--- src/rtl/seqdect_ctrl.sv ---
// seqdect_ctrl: run controller for a programmable serial pattern detector.
// Holds the pattern configuration, shifts qualified prtx bits into a history
// register, pulses prtz on every match and ends the run on target count,
// window timeout or abort. All outputs are registered.
module seqdect_ctrl #(
  parameter int MAX_LEN = 8,
  parameter int CNT_W   = 8,
  parameter int WINDOW  = 64
) (
  input  logic               clk,
  input  logic               rst,
  input  logic               cfg_wr,
  input  logic [MAX_LEN-1:0] cfg_pattern,
  input  logic [3:0]         cfg_len,
  input  logic               cfg_overlap,
  input  logic [CNT_W-1:0]   cfg_target,
  input  logic               start,
  input  logic               abort,
  input  logic               prtx,
  input  logic               prtx_vld,
  output logic               prtz,
  output logic [CNT_W-1:0]   match_cnt,
  output logic               busy,
  output logic               done,
  output logic               timeout,
  output logic               cfg_err
);

  localparam int BS_W = $clog2(MAX_LEN + 1);
  localparam int BC_W = $clog2(WINDOW + 1);

  typedef enum logic [1:0] {IDLE, RUN, DONE} state_t;

  state_t             state;
  logic [MAX_LEN-1:0] pat_q;
  logic [3:0]         len_q;
  logic               ovl_q;
  logic [CNT_W-1:0]   tgt_q;
  logic [MAX_LEN-1:0] hist;
  logic [BS_W-1:0]    bits_seen;
  logic [BC_W-1:0]    bit_cnt;

  logic               cfg_ok;
  logic [MAX_LEN-1:0] mask;
  logic [MAX_LEN-1:0] hist_nx;
  logic [BS_W-1:0]    seen_nx;
  logic [BC_W-1:0]    bit_cnt_nx;
  logic               hit;
  logic [CNT_W-1:0]   cnt_nx;
  logic               tgt_hit;
  logic               win_hit;

  // Next-bit view of the run: history, fill level, match and exit conditions
  // as they would be after accepting the current prtx.
  always_comb begin
    cfg_ok = (cfg_len != 4'd0) && (32'(cfg_len) <= MAX_LEN);
    mask = '0;
    for (int i = 0; i < MAX_LEN; i++) mask[i] = (i < 32'(len_q));
    hist_nx    = {hist[MAX_LEN-2:0], prtx};
    seen_nx    = (32'(bits_seen) >= MAX_LEN) ? bits_seen : bits_seen + 1'b1;
    bit_cnt_nx = bit_cnt + 1'b1;
    hit        = (32'(seen_nx) >= 32'(len_q)) && ((hist_nx & mask) == (pat_q & mask));
    cnt_nx     = (hit && (match_cnt != '1)) ? match_cnt + 1'b1 : match_cnt;
    tgt_hit    = (tgt_q != '0) && (cnt_nx == tgt_q);
    win_hit    = (32'(bit_cnt_nx) == WINDOW);
  end

  // Control FSM with configuration registers and registered outputs.
  always_ff @(posedge clk) begin
    if (rst) begin
      state     <= IDLE;
      pat_q     <= '0;
      len_q     <= 4'd1;
      ovl_q     <= 1'b0;
      tgt_q     <= '0;
      hist      <= '0;
      bits_seen <= '0;
      bit_cnt   <= '0;
      prtz      <= 1'b0;
      match_cnt <= '0;
      busy      <= 1'b0;
      done      <= 1'b0;
      timeout   <= 1'b0;
      cfg_err   <= 1'b0;
    end else begin
      prtz    <= 1'b0;
      cfg_err <= 1'b0;
      // Configuration is only writable outside a run; start on the same
      // edge therefore sees the new values from its first bit onwards.
      if (cfg_wr) begin
        if ((state != RUN) && cfg_ok) begin
          pat_q <= cfg_pattern;
          len_q <= cfg_len;
          ovl_q <= cfg_overlap;
          tgt_q <= cfg_target;
        end else begin
          cfg_err <= 1'b1;
        end
      end
      case (state)
        IDLE, DONE: begin
          if (start) begin
            state     <= RUN;
            busy      <= 1'b1;
            done      <= 1'b0;
            timeout   <= 1'b0;
            match_cnt <= '0;
            hist      <= '0;
            bits_seen <= '0;
            bit_cnt   <= '0;
          end
        end
        RUN: begin
          if (abort) begin
            state <= IDLE;
            busy  <= 1'b0;
          end else if (prtx_vld) begin
            hist      <= hist_nx;
            bit_cnt   <= bit_cnt_nx;
            match_cnt <= cnt_nx;
            prtz      <= hit;
            // Without overlap the matched bits must not count toward the next match.
            bits_seen <= (hit && !ovl_q) ? '0 : seen_nx;
            if (tgt_hit) begin
              state   <= DONE;
              busy    <= 1'b0;
              done    <= 1'b1;
              timeout <= 1'b0;
            end else if (win_hit) begin
              state   <= DONE;
              busy    <= 1'b0;
              done    <= 1'b1;
              timeout <= 1'b1;
            end
          end
        end
        default: begin
          state <= IDLE;
          busy  <= 1'b0;
          done  <= 1'b0;
        end
      endcase
    end
  end

endmodule

--- config.mk ---
export PLATFORM = asap7
export DESIGN_NAME = seqdect_ctrl
export DESIGN_NICKNAME = d
export VERILOG_FILES = /design/src/rtl/seqdect_ctrl.sv
export SDC_FILE = /design/constraint.sdc
export NUM_CORES = 1
export LEC_CHECK = 0
export BUFFER_PORTS_ARGS = -buffer_cell BUFx2_ASAP7_75t_R
export CAP_MARGIN = 0
export CORE_ASPECT_RATIO = 0.6
export CORE_MARGIN = 2
export CORE_UTILIZATION = 57
export CORNER = WC
export CTS_CLUSTER_SIZE = 8
export DETAILED_ROUTE_END_ITERATION = 10
export PLACE_DENSITY = 0.85
export SLEW_MARGIN = 20
export SYNTH_ARGS = -nofsm -noshare
export SYNTH_HDL_FRONTEND = slang
export SYNTH_SLANG_ARGS = --single-unit
export TNS_END_PERCENT = 1
--- constraint.sdc ---
# times in ps, capacitances in fF
create_clock -name clk -period 1050 [get_ports clk]
set_clock_uncertainty 5 [all_clocks]
set_input_delay 210 -clock clk [delete_from_list [all_inputs] [get_ports clk]]
set_output_delay 210 -clock clk [all_outputs]
set_load 2 [all_outputs]
Word level (Yosys, flattened, before mapping)
Index checks and enable logic that the tools add are counted.
{"block": "op_classes", "addsub": 3, "bitwise_logic": 5, "mux": 41, "n_lt_le_gt_ge": 11, "reduce_logical": 19, "eq_ne": 13}
{"cell": "$mux W7", "count": 5}
{"cell": "$mux W8", "count": 4}
{"cell": "$pmux W7 S2", "count": 2}
{"cell": "$mux W4", "count": 5}
{"cell": "$and A8 B8 Y8", "count": 2}
{"cell": "$eq A8 B8 Y1", "count": 2}
{"cell": "$lt A3 B4 Y1 const A", "count": 4}
{"cell": "$pmux W8 S2", "count": 1}
{"cell": "$mux W1", "count": 14}
{"cell": "$mux W2", "count": 5}
{"cell": "$add A8 B1 Y8 const B", "count": 1}
{"cell": "$lt A1 B4 Y1 const A", "count": 2}
{"cell": "$lt A2 B4 Y1 const A", "count": 2}
{"cell": "$ne A8 B8 Y1 const B", "count": 1}
{"cell": "$pmux W4 S2", "count": 1}
{"cell": "$reduce_and A4 Y1", "count": 2}
{"cell": "$reduce_bool A8 Y1", "count": 1}
{"cell": "$add A7 B1 Y7 const B", "count": 1}
{"cell": "$eq A7 B7 Y1 const B", "count": 1}
{"cell": "$logic_and A1 B1 Y1", "count": 6}
{"cell": "$ne A2 B2 Y1 const B", "count": 3}
{"cell": "$ne A3 B3 Y1 const B", "count": 2}
{"cell": "$pmux W1 S2", "count": 3}
{"cell": "$reduce_and A5 Y1", "count": 1}
{"cell": "other kinds (18)", "count": 21}
{"block": "word_totals", "register_bits": 54}

Logic depth before layout (Yosys ltp)
Gate-level depths: netlist of run 1.
{"block": "depth", "word_depth": 12, "mapped_depth": 13}

Worst setup path before layout of run 1
Ideal clock, no wire load.
{"block": "synth_path", "kind": "input port to flip-flop", "from": "input port prtx", "to": "register state[1]", "arrival_time_ps": 653.6, "setup_ps": 27.3, "path_stages": 12, "setup_slack_ps": 364.0, "path_buffers": 2, "path_cell_list": "XOR2x2 -> OA22x2 -> OA211x2 -> OAI21x1 -> AO221x1 -> BUFx3 -> OA22x2 -> XNOR2x1 -> AND4x2 -> AO21x2 -> AO32x1 -> BUFx3"}
{"block": "synth_via", "elab_chain_cells": 11, "word_cells_on_any_way": 13, "cone_classes": "eq/ne: 3; mux: 5; bitwise: 1; reduce/logical: 4"}
{"element": "start: declaration", "line_no": "19", "rtl": "input logic prtx,"}
{"element": "$and A8 B8 Y8 *", "line_no": "62", "rtl": "hit = (32'(seen_nx) >= 32'(len_q)) && ((hist_nx & mask) == (pat_q & mask));"}
{"element": "$eq A8 B8 Y1 *", "line_no": "62"}
{"element": "$logic_and A1 B1 Y1 *", "line_no": "62"}
{"element": "$logic_and A1 B1 Y1 *", "line_no": "63", "rtl": "cnt_nx = (hit && (match_cnt != '1)) ? match_cnt + 1'b1 : match_cnt;"}
{"element": "$mux W8 *", "line_no": "63"}
{"element": "$eq A8 B8 Y1 *", "line_no": "64", "rtl": "tgt_hit = (tgt_q != '0) && (cnt_nx == tgt_q);"}
{"element": "$logic_and A1 B1 Y1 *", "line_no": "64"}
{"element": "$mux W2", "line_no": "124", "rtl": "if (tgt_hit) begin"}
{"element": "$mux W2", "line_no": "117", "rtl": "end else if (prtx_vld) begin"}
{"element": "$mux W2", "line_no": "114", "rtl": "if (abort) begin"}
{"element": "$pmux W2 S2", "line_no": "100", "rtl": "case (state)"}
{"element": "end signal: assignment", "line_no": "103", "rtl": "state <= RUN;"}
{"element": "end signal: assignment", "line_no": "115", "rtl": "state <= IDLE;"}
{"element": "end signal: assignment", "line_no": "125", "rtl": "state <= DONE;"}
{"element": "end: declaration", "line_no": "34", "rtl": "state_t state;"}
Mark *: on every way between the ends. The rest lies on a longest branch, timed or not. The select of a mux whose other input is x is not followed.
A chain may end at the register's enable or synchronous reset.

Worst setup path after layout of run 1
{"block": "layout_path", "from": "register bits_seen[3]", "to": "register state[1]"}
{"block": "layout_via", "elab_chain_cells": 12, "word_cells_on_any_way": 15, "cone_classes": "add/sub: 1; order compare: 2; eq/ne: 2; mux: 6; reduce/logical: 4"}
{"element": "start: declaration", "line_no": "40", "rtl": "logic [BS_W-1:0] bits_seen;"}
{"element": "start signal: assignment", "line_no": "123", "rtl": "bits_seen <= (hit && !ovl_q) ? '0 : seen_nx;"}
{"element": "$add A4 B1 Y4 or $ge A4 B4 Y1 (tied branches)", "line_no": "60", "rtl": "seen_nx = (32'(bits_seen) >= MAX_LEN) ? bits_seen : bits_seen + 1'b1;"}
{"element": "$mux W4 *", "line_no": "60"}
{"element": "$ge A4 B4 Y1 *", "line_no": "62"}
{"element": "$logic_and A1 B1 Y1 *", "line_no": "62"}
{"element": "$logic_and A1 B1 Y1 *", "line_no": "63"}
{"element": "$mux W8 *", "line_no": "63"}
{"element": "$eq A8 B8 Y1 *", "line_no": "64"}
{"element": "$logic_and A1 B1 Y1 *", "line_no": "64"}
{"element": "$mux W2", "line_no": "124"}
{"element": "$mux W2", "line_no": "117"}
{"element": "$mux W2", "line_no": "114"}
{"element": "$pmux W2 S2", "line_no": "100"}
Marked as above.

==> results.json, run 1 <==
{
  "hold_viol": 0,
  "maxSlewViolCount": 0,
  "fin_tns_setup_ps": 0,
  "worstMarginPinSlew_ps": 196.1,
  "p_seq_share_pct": 51.6,
  "antenna-diode-count": 0,
  "pwr-share-clk_pct": 24.6,
  "p_leak_nw": 644.0,
  "die_area_um2": 181.3,
  "layout-drive-gt1-share_pct": 39.36,
  "wl_um": 962,
  "critPathCaptureType": "flop",
  "critical_path_required_ps": 1111,
  "area_growth_pct": 2.999,
  "cts_buffers": 5,
  "clock_sinks": 53,
  "drtPass1Iterations": 2,
  "synth_seq_cells": 53,
  "antenna_left": 0,
  "synthCells": 401,
  "worst_slack_ps": 387.4,
  "seq_area_frac_synth_pct": 30.86,
  "start_util_pct": 59.24,
  "row_count": 26,
  "ys_async_sr_fraction_pct": 0,
  "period_share_pct": 63.10,
  "period_minus_slack_ps": 662.6,
  "timing.fmax_ghz": 1.509,
  "die_width_um": 16.10,
  "final_nets": 432,
  "synth_area_um2": 50.08,
  "p_sw_share_pct": 28.29,
  "netSwitchingPower_w": 0.00002843,
  "syn_avg_cell_area_um2": 0.1249,
  "p_comb_share_pct": 23.8,
  "drc": 0,
  "nFillCells": 421,
  "yosysUniqueCellTypes": 39,
  "clk_path_buf_depth": 2,
  "layout_common_cells": "DFFHQNx1, BUFx2, INVx1, NAND2x1, OA211x2",
  "grt_usage_pct": 6.358,
  "post_cts_resize_count": 0,
  "yosys_warnings": 1,
  "path_class": "flop to flop",
  "status": "finished clean",
  "final_area_um2": 51.58,
  "arrival_ps": 724,
  "drt_iter0_markers": 69,
  "postCtsSetupBuffers": 0,
  "hold_path_class": "flop to flop",
  "viasPerCell": 7.724,
  "layout_commonest_cell": "DFFHQNx1",
  "crit_path_cell_trace": "INVx3 -> OR4x1 -> NAND2x1 -> AO31x2 -> AO221x1 -> OA22x2 -> XNOR2x1 -> AND4x2 -> AO21x2 -> AO32x1",
  "start_kind": "flop",
  "postCtsHoldBufs": 0,
  "grt_max_degree": 29,
  "fp.dieH_um": 11.26,
  "grt_first_pass_wirelength_um": 1527,
  "dp_hpwl_um": 734.6,
  "path_buf_inv": 1,
  "root_buffer": "BUFx4",
  "crit_family": "compound AO/OA/AOI/OAI gates",
  "io_buffers": 40,
  "cp_max_fo": 10,
  "cts_max_level": 2,
  "gr-total-overflow": 0,
  "maxSlewHeadroom_pct": 38.73,
  "slowest_delay_ps": 135,
  "finalSetupViolCount": 0,
  "ioPinCount": 41,
  "cpMaxStageDelayCell": "DFFHQNx1",
  "clk_pin_slew_ps": 44,
  "grt_setup_unrepaired": "no",
  "grt_pass1_vias": 3153,
  "synth.net_count": 429,
  "cts_tree": "done",
  "cap_violations": 0,
  "irDropWorstVdd_v": 0.0006504,
  "coreArea_um2": 84.53,
  "place_congestion": 0.5506,
  "wl_per_cell_um": 2.110,
  "clkLatencyLatePin_ps": 86,
  "fin_util_pct": 61.02,
  "synth_ff_type": "DFFHQNx1",
  "total_power_w": 0.0001005,
  "dr_total_vias": 3522,
  "preCtsSetupSlack_ps": 325.1,
  "powerDensity_nw_per_um2": 1948,
  "place_area_um2": 50.80,
  "p_int_w": 0.00007140
}
==> registers in the layout (all words and copies together) (netlist names) <==
signal     cells
len_q          4
ovl_q          1
timeout        1
cfg_err        1
bit_cnt        7
done           1
bits_seen      4
hist           7
tgt_q          8
match_cnt      8
pat_q          8
prtz           1
state          2
==> stage by stage <==
step,cells,hold slack [ps]
after floorplan,401,90.29
after global placement,449,96.46
after detailed placement,449,97.31
after CTS,456,98.43
after global routing,456,104.1
final,456,98.64
==> worst min-delay path, delay by kind of cell (launching register included) <==
kind | cells | cell delay [ps]
DFF | 1 | 90
AOI/OAI and AO/OA | 1 | 16
and+or+nand+nor | 1 | 24
==> power by group through the flow <==
| stage | sequential, W | clock (W) | combinational, W |
|---|---|---|---|
| after floorplan | 0.0000529 | 0 | 0.0000232 |
| after global placement | 0.0000538 | 0 | 0.0000234 |
| after detailed placement | 0.0000538 | 0 | 0.0000237 |
| after CTS | 0.0000518 | 0.0000249 | 0.0000238 |
| after global routing | 0.0000520 | 0.0000262 | 0.0000248 |
| final | 0.0000518 | 0.0000248 | 0.0000239 |
==> final cells by class <==
| cell class | instances | area, um2 | area share, % |
|---|---|---|---|
| multi-input combinational | 265 | 29.06 | 56.33 |
| sequential | 53 | 15.45 | 29.96 |
| timing repair buffer | 43 | 3.135 | 6.077 |
| inverter | 36 | 1.633 | 3.166 |
| tap | 52 | 1.516 | 2.940 |
| clock buffer | 6 | 0.7144 | 1.385 |
| clock inverter | 1 | 0.07290 | 0.1413 |
==> synthesized netlist by cell type, types with 6 or more instances <==
library cell	n	area, um2
XNOR2x2	12	1.925
BUFx6f	6	0.8748
INVx1	33	1.443
XOR2x2	6	0.9623
AND3x1	14	1.225
NAND2x1	33	2.887
OR4x1	6	0.6124
AO21x1	21	1.837
OAI21x1	8	0.9331
NOR2x1	16	1.400
DFFHQNx1	53	15.45
AO31x2	6	1.400
OA211x2	28	3.266
OR3x1	26	2.274
OR2x2	8	0.6998
AOI21x1	10	1.166
OA21x2	21	2.143
BUFx2	38	2.770
AND2x2	17	1.487
==> metal layers <==
metal | routed length (um) | vias to the layer above | GRT usage, % | share of wire, %
M1 | - | 1371 | - | -
M2 | 385 | 1862 | 15.75 | 40
M3 | 418 | 254 | 11.38 | 43
M4 | 121 | 35 | 2.057 | 13
M5 | 36 | 0 | 1.692 | 3.7
M6 | 0 | 0 | 0 | 0
M7 | 0 | - | 0 | 0
==> final timing paths <==
kind | startpoint | endpoint | slack (ps) | cells after the start
worst max register to register | bits_seen[3] | state[1] | 387 | 10
worst min register to register | timeout | timeout | 99 | 2
worst max-delay path | bits_seen[3] | state[1] | 387 | 10
worst min-delay path | timeout | timeout | 99 | 2
==> cell families after synthesis <==
family          Yosys count  share of synthesized area (%)
compound gates          115                          27.98
buf+inv                  83                          11.12
xor+xnor                 21                          6.812
simple gates            129                          23.23
flops                    53                          30.86
(Power assumes the default switching activity.)
==> run 2, diff against run 1 <==
--- a/config.mk
+++ b/config.mk
@@ -9,7 +9,7 @@
 export CAP_MARGIN = 0
 export CORE_ASPECT_RATIO = 0.6
 export CORE_MARGIN = 2
-export CORE_UTILIZATION = 57
+export CORE_UTILIZATION = 54
 export CORNER = WC
 export CTS_CLUSTER_SIZE = 8
 export DETAILED_ROUTE_END_ITERATION = 10
==> constraint.sdc (replaced) <==
# times in ps, capacitances in fF
create_clock -name clk -period 590 [get_ports clk]
set_clock_uncertainty 5 [all_clocks]
set_input_delay 118 -clock clk [delete_from_list [all_inputs] [get_ports clk]]
set_output_delay 118 -clock clk [all_outputs]
set_load 2 [all_outputs]
==> results.json, run 2 (synthesis results as in run 1) <==
{
  "p_sw_share_pct": 30.12,
  "drc": 0,
  "antenna-diode-count": 0,
  "layout-drive-gt1-share_pct": 45.02,
  "powerDensity_nw_per_um2": 3315,
  "violations": "setup timing",
  "root_buffer": "BUFx4",
  "area_growth_pct": 9.433,
  "timing.fmax_ghz": 1.663,
  "antenna_left": 0,
  "finalSetupViolCount": 3,
  "clk_path_buf_depth": 2,
  "coreArea_um2": 90.15,
  "clkLatencyLatePin_ps": 88,
  "slowest_delay_ps": 115,
  "arrival_ps": 662,
  "io_buffers": 40,
  "crit_path_cell_trace": "BUFx3 -> OR3x1 -> AOI21x1 -> OA211x2 -> OA21x2 -> AND5x1 -> OA22x2 -> XNOR2x1 -> AND4x2 -> AO21x2 -> AO32x1",
  "viasPerCell": 7.708,
  "place_congestion": 0.5613,
  "cts_max_level": 2,
  "grt_first_pass_wirelength_um": 1672,
  "period_share_pct": 101.9,
  "cp_max_fo": 6,
  "m4_wirelength_um": 143,
  "clock_sinks": 53,
  "whs_ps": 65.83,
  "drtPass1Iterations": 4,
  "cpMaxStageDelayCell": "DFFHQNx1",
  "ioPinCount": 41,
  "path_class": "flop to flop",
  "row_count": 27,
  "gr-total-overflow": 0,
  "die_area_um2": 188.3,
  "grt_setup_unrepaired": "yes",
  "worstMarginPinSlew_ps": 211.5,
  "grt_pass1_vias": 3381,
  "cts_tree": "done",
  "grt_usage_pct": 6.723,
  "p_seq_share_pct": 50.1,
  "maxSlewHeadroom_pct": 33.91,
  "preCtsSetupSlack_ps": -25.90,
  "worst_slack_ps": -11.38,
  "rrSetupSlack_ps": -11,
  "drt_iter0_markers": 164,
  "p_comb_share_pct": 26.3,
  "hold_viol": 0,
  "layout_commonest_cell": "BUFx2",
  "wl_per_cell_um": 2.087,
  "layout_common_cells": "BUFx2, DFFHQNx1, NAND2x1, INVx1, OA211x2",
  "hold_path_class": "input port to flop",
  "pwr-share-clk_pct": 23.7,
  "status": "complete, but fails checks",
  "dr_wl_m3_um": 449,
  "clk_pin_slew_ps": 46,
  "start_kind": "flop",
  "dr_total_vias": 3823,
  "maxSlewViolCount": 0,
  "top_regs": "match_cnt (8), pat_q (8), tgt_q (8)",
  "dp_hpwl_um": 786.9,
  "irDropWorstVdd_v": 0.001006,
  "cap_violations": 0,
  "die_width_um": 16.43,
  "period_minus_slack_ps": 601.4,
  "start_util_pct": 55.56,
  "path_buf_inv": 1,
  "p_leak_nw": 719.1,
  "critPathCaptureType": "flop",
  "fp.dieH_um": 11.46,
  "netSwitchingPower_w": 0.00005473,
  "final_nets": 469,
  "crit_family": "compound AO/OA/AOI/OAI gates",
  "wl_m2_um": 410,
  "cts_buffers": 5,
  "grt_max_degree": 43,
  "p_int_w": 0.0001262,
  "wl_um": 1035,
  "critical_path_required_ps": 651
}
-- run 2: area by class of cell --
type | instances | area [um2]
clock inverters | 3 | 0.2624
clock buffers | 5 | 0.5103
inverters | 36 | 1.648
well taps | 54 | 1.575
flip-flops and latches | 53 | 15.45
fillers | 456 | 35.34
repair buffers | 80 | 6.284
multi-input cells | 265 | 29.07
-- run 2: layer usage --
metal  global-route usage, %  part of all wire [%]
M7                         0                     0
M6                         0                     0
M5                     1.569                   3.0
M4                     2.444                    14
M3                     11.80                    43
M2                     16.99                    40
-- run 2: per-stage QoR --
stage          area (um2)  total power [W]  setup TNS, ps  util, %  instances
2_1_floorplan       50.10        0.0001351         -4.120        -        401
3_3_place_gp        53.55        0.0001403         -47.11    59.40        482
3_5_place_dp        53.55        0.0001408         -66.69    59.40        482
4_1_cts             54.69        0.0001812         -10.80    60.67        495
5_1_grt             54.81        0.0001864         -59.28    60.80        496
6_report            54.81        0.0001817         -17.70    60.80        496
-- run 2: final timing paths --
path,start,to,depth (start not counted)
min reg2reg,timeout,timeout,2
max reg2reg,bits_seen[2],state[1],11
min,prtx_vld,state[0],3
max,bits_seen[2],state[1],11
-- run 2: power groups by stage --
| stage | Combinational, W | Sequential (W) | Clock [W] |
|---|---|---|---|
| after floorplan | 0.0000410 | 0.0000941 | 0 |
| after global placement | 0.0000457 | 0.0000946 | 0 |
| after detailed placement | 0.0000462 | 0.0000946 | 0 |
| after CTS | 0.0000472 | 0.0000909 | 0.0000431 |
| after global routing | 0.0000496 | 0.0000912 | 0.0000455 |
| final | 0.0000477 | 0.0000910 | 0.0000430 |
-- run 2: what timing repair did --
item                                    in CTS  in global routing
setup buffers                                5                  1
gates resized for setup                      0                  2
endpoints found under the setup margin       2                  7
hold buffers                                 0                  0
endpoints found under the hold margin        0                  0
pin swaps                                   14                 10
-- run 2: worst register-to-register path, stage by stage (launching register included) --
cell	delay, ps
DFFHQNx1	115
BUFx3	46
OR3x1	51
AOI21x1	20
OA211x2	50
OA21x2	41
AND5x1	54
OA22x2	38
XNOR2x1	32
AND4x2	56
AO21x2	34
AO32x1	38
==> run 3, diff against run 2 <==
--- a/config.mk
+++ b/config.mk
@@ -7,7 +7,6 @@
 export LEC_CHECK = 0
 export BUFFER_PORTS_ARGS = -buffer_cell BUFx2_ASAP7_75t_R
 export CAP_MARGIN = 0
-export CORE_ASPECT_RATIO = 0.6
 export CORE_MARGIN = 2
 export CORE_UTILIZATION = 54
 export CORNER = WC
==> results.json, run 3 (synthesis results as in run 1) <==
{
  "root_buffer": "BUFx2",
  "top_regs": "match_cnt (8), pat_q (8), tgt_q (8)",
  "layout-drive-gt1-share_pct": 45.86,
  "ioPinCount": 41,
  "cap_violations": 0,
  "p_sw_share_pct": 28.68,
  "gr-total-overflow": 0,
  "reg2reg_to": "state[1]",
  "p_int_w": 0.0001339,
  "timing.fmax_ghz": 1.686,
  "crit_path_frequent_cell": "AO32x1",
  "postCtsHoldBufs": 0,
  "fp.dieH_um": 13.63,
  "cts_tree": "done",
  "r2r_start": "bits_seen[1]",
  "start_kind": "flop",
  "grt_first_pass_wirelength_um": 1610,
  "drt_iter0_markers": 92,
  "io_buffers": 40,
  "antenna-diode-count": 0,
  "row_count": 35,
  "drc": 0,
  "hold_viol": 0,
  "cpMaxStageDelayCell": "DFFHQNx1",
  "start_util_pct": 55.45,
  "hold_path_end": "state[0]",
  "path_class": "flop to flop",
  "viasPerCell": 7.023,
  "dp_hpwl_um": 752.3,
  "grt_pass1_vias": 3445,
  "p_leak_nw": 723.8,
  "clock_sinks": 53,
  "maxSlewHeadroom_pct": 45.36,
  "wl_per_cell_um": 1.901,
  "die_area_um2": 185.8,
  "min_path_cells": 3,
  "reg2reg_depth": 11,
  "coreArea_um2": 90.32,
  "place_congestion": 0.6048,
  "antenna_left": 0,
  "area_growth_pct": 11.18,
  "p_comb_share_pct": 24.8,
  "period_share_pct": 100.5,
  "grt_usage_pct": 6.573,
  "dr_total_vias": 3631,
  "clk_pin_slew_ps": 81,
  "worstMarginPinSlew_ps": 174.8,
  "finalSetupViolCount": 1,
  "clk_path_buf_depth": 2,
  "m4_wirelength_um": 86,
  "cp_max_fo": 5,
  "clkLatencyLatePin_ps": 93,
  "critPathCaptureType": "flop",
  "status": "complete, but fails checks",
  "wl_um": 983,
  "slowest_delay_ps": 101,
  "grt_setup_unrepaired": "yes",
  "rrSetupSlack_ps": -3,
  "crit_family": "compound AO/OA/AOI/OAI gates",
  "pwr-share-clk_pct": 26.7,
  "period_minus_slack_ps": 593.0,
  "drtPass1Iterations": 4,
  "min_from": "prtx_vld",
  "dr_wl_m3_um": 472,
  "hold_path_class": "input port to flop",
  "critical_path_required_ps": 657,
  "arrival_ps": 660,
  "preCtsSetupSlack_ps": -23.51,
  "layout_common_cells": "BUFx2, DFFHQNx1, NAND2x1, INVx1, OA211x2",
  "maxSlewViolCount": 0,
  "cts_buffers": 5,
  "wl_m2_um": 397,
  "netSwitchingPower_w": 0.00005411,
  "final_nets": 474,
  "violations": "setup timing",
  "cts_max_level": 2,
  "p_seq_share_pct": 48.4,
  "path_buf_inv": 1,
  "worst_slack_ps": -2.982,
  "powerDensity_nw_per_um2": 3389,
  "irDropWorstVdd_v": 0.001465,
  "crit_path_cell_trace": "BUFx6f -> NOR2x1 -> AO32x1 -> AO221x1 -> OAI21x1 -> AO211x2 -> XNOR2x2 -> AOI211x1 -> AND4x2 -> AO21x2 -> AO32x1",
  "whs_ps": 49.79,
  "grt_max_degree": 22,
  "die_width_um": 13.63,
  "layout_commonest_cell": "BUFx2"
}
-- run 3: cell count changes in the layout (fill, tap and decap cells not counted), moves of 2 or more --
| cell | previous run | this run |
|---|---|---|
| BUFx2 | 69 | 83 |
| BUFx4 | 5 | 0 |
| BUFx6f | 5 | 3 |
| BUFx3 | 6 | 4 |
-- run 3: timing repair --
action	4_1_cts	5_1_grt
cloned	1	0
endpoints found under the setup margin	4	4
resized for setup	1	2
setup buffers	5	0
pin swaps	3	5
-- run 3: power by group through the flow --
stage,combinational (W),clock (W),sequential [W]
global placement,0.0000445,0,0.0000948
finish,0.0000469,0.0000504,0.0000914
global route,0.0000489,0.0000530,0.0000917
CTS,0.0000467,0.0000507,0.0000914
detailed placement,0.0000451,0,0.0000949
floorplan,0.0000410,0,0.0000941
-- run 3: area by class of cell --
type                       instances  area (um2)
multi-input combinational        265       29.07
clock buffer                       6      0.8019
timing repair buffer              85       6.474
fill                             457       34.64
tap                               70       2.041
inverter                          36       1.648
sequential                        53       15.47
clock inverter                     2      0.1750
-- run 3: worst max path at each step --
stage	to	cells past startpoint	from	slack, ps
finish	state[1]	11	bits_seen[1]	-3
global route	state[1]	11	bits_seen[1]	-21
CTS	state[1]	11	bits_seen[1]	-10
detailed placement	state[1]	11	prtx	-24
global placement	state[1]	11	prtx	-17
floorplan	state[1]	12	prtx	-4
-- run 3: worst register-to-register path: cells and delay by family (launching register included) --
family / cells / stage delay, ps
compound gates: 7 / 299
buf+inv: 1 / 35
simple gates: 2 / 78
xor+xnor: 1 / 57
flops: 1 / 101
-- run 3: metal layers --
layer	up-vias	GRT usage (%)	part of all wire [%]
M3	200	12.93	48
M6	0	0	0
M2	1954	15.34	40
M1	1454	-	-
M7	-	0	0
M4	23	1.926	8.7
M5	0	1.663	2.5
-- run 3: per-stage QoR --
step	total power [W]	cell area (um2)	instances	TNS [ps]	util, %
global placement	0.0001394	54.14	503	-33.59	59.94
CTS	0.0001887	55.65	517	-9.541	61.61
finish	0.0001887	55.68	517	-2.982	61.65
detailed placement	0.0001401	54.14	503	-57.10	59.94
floorplan	0.0001351	50.10	401	-4.120	-
global route	0.0001936	55.68	517	-46.04	61.65
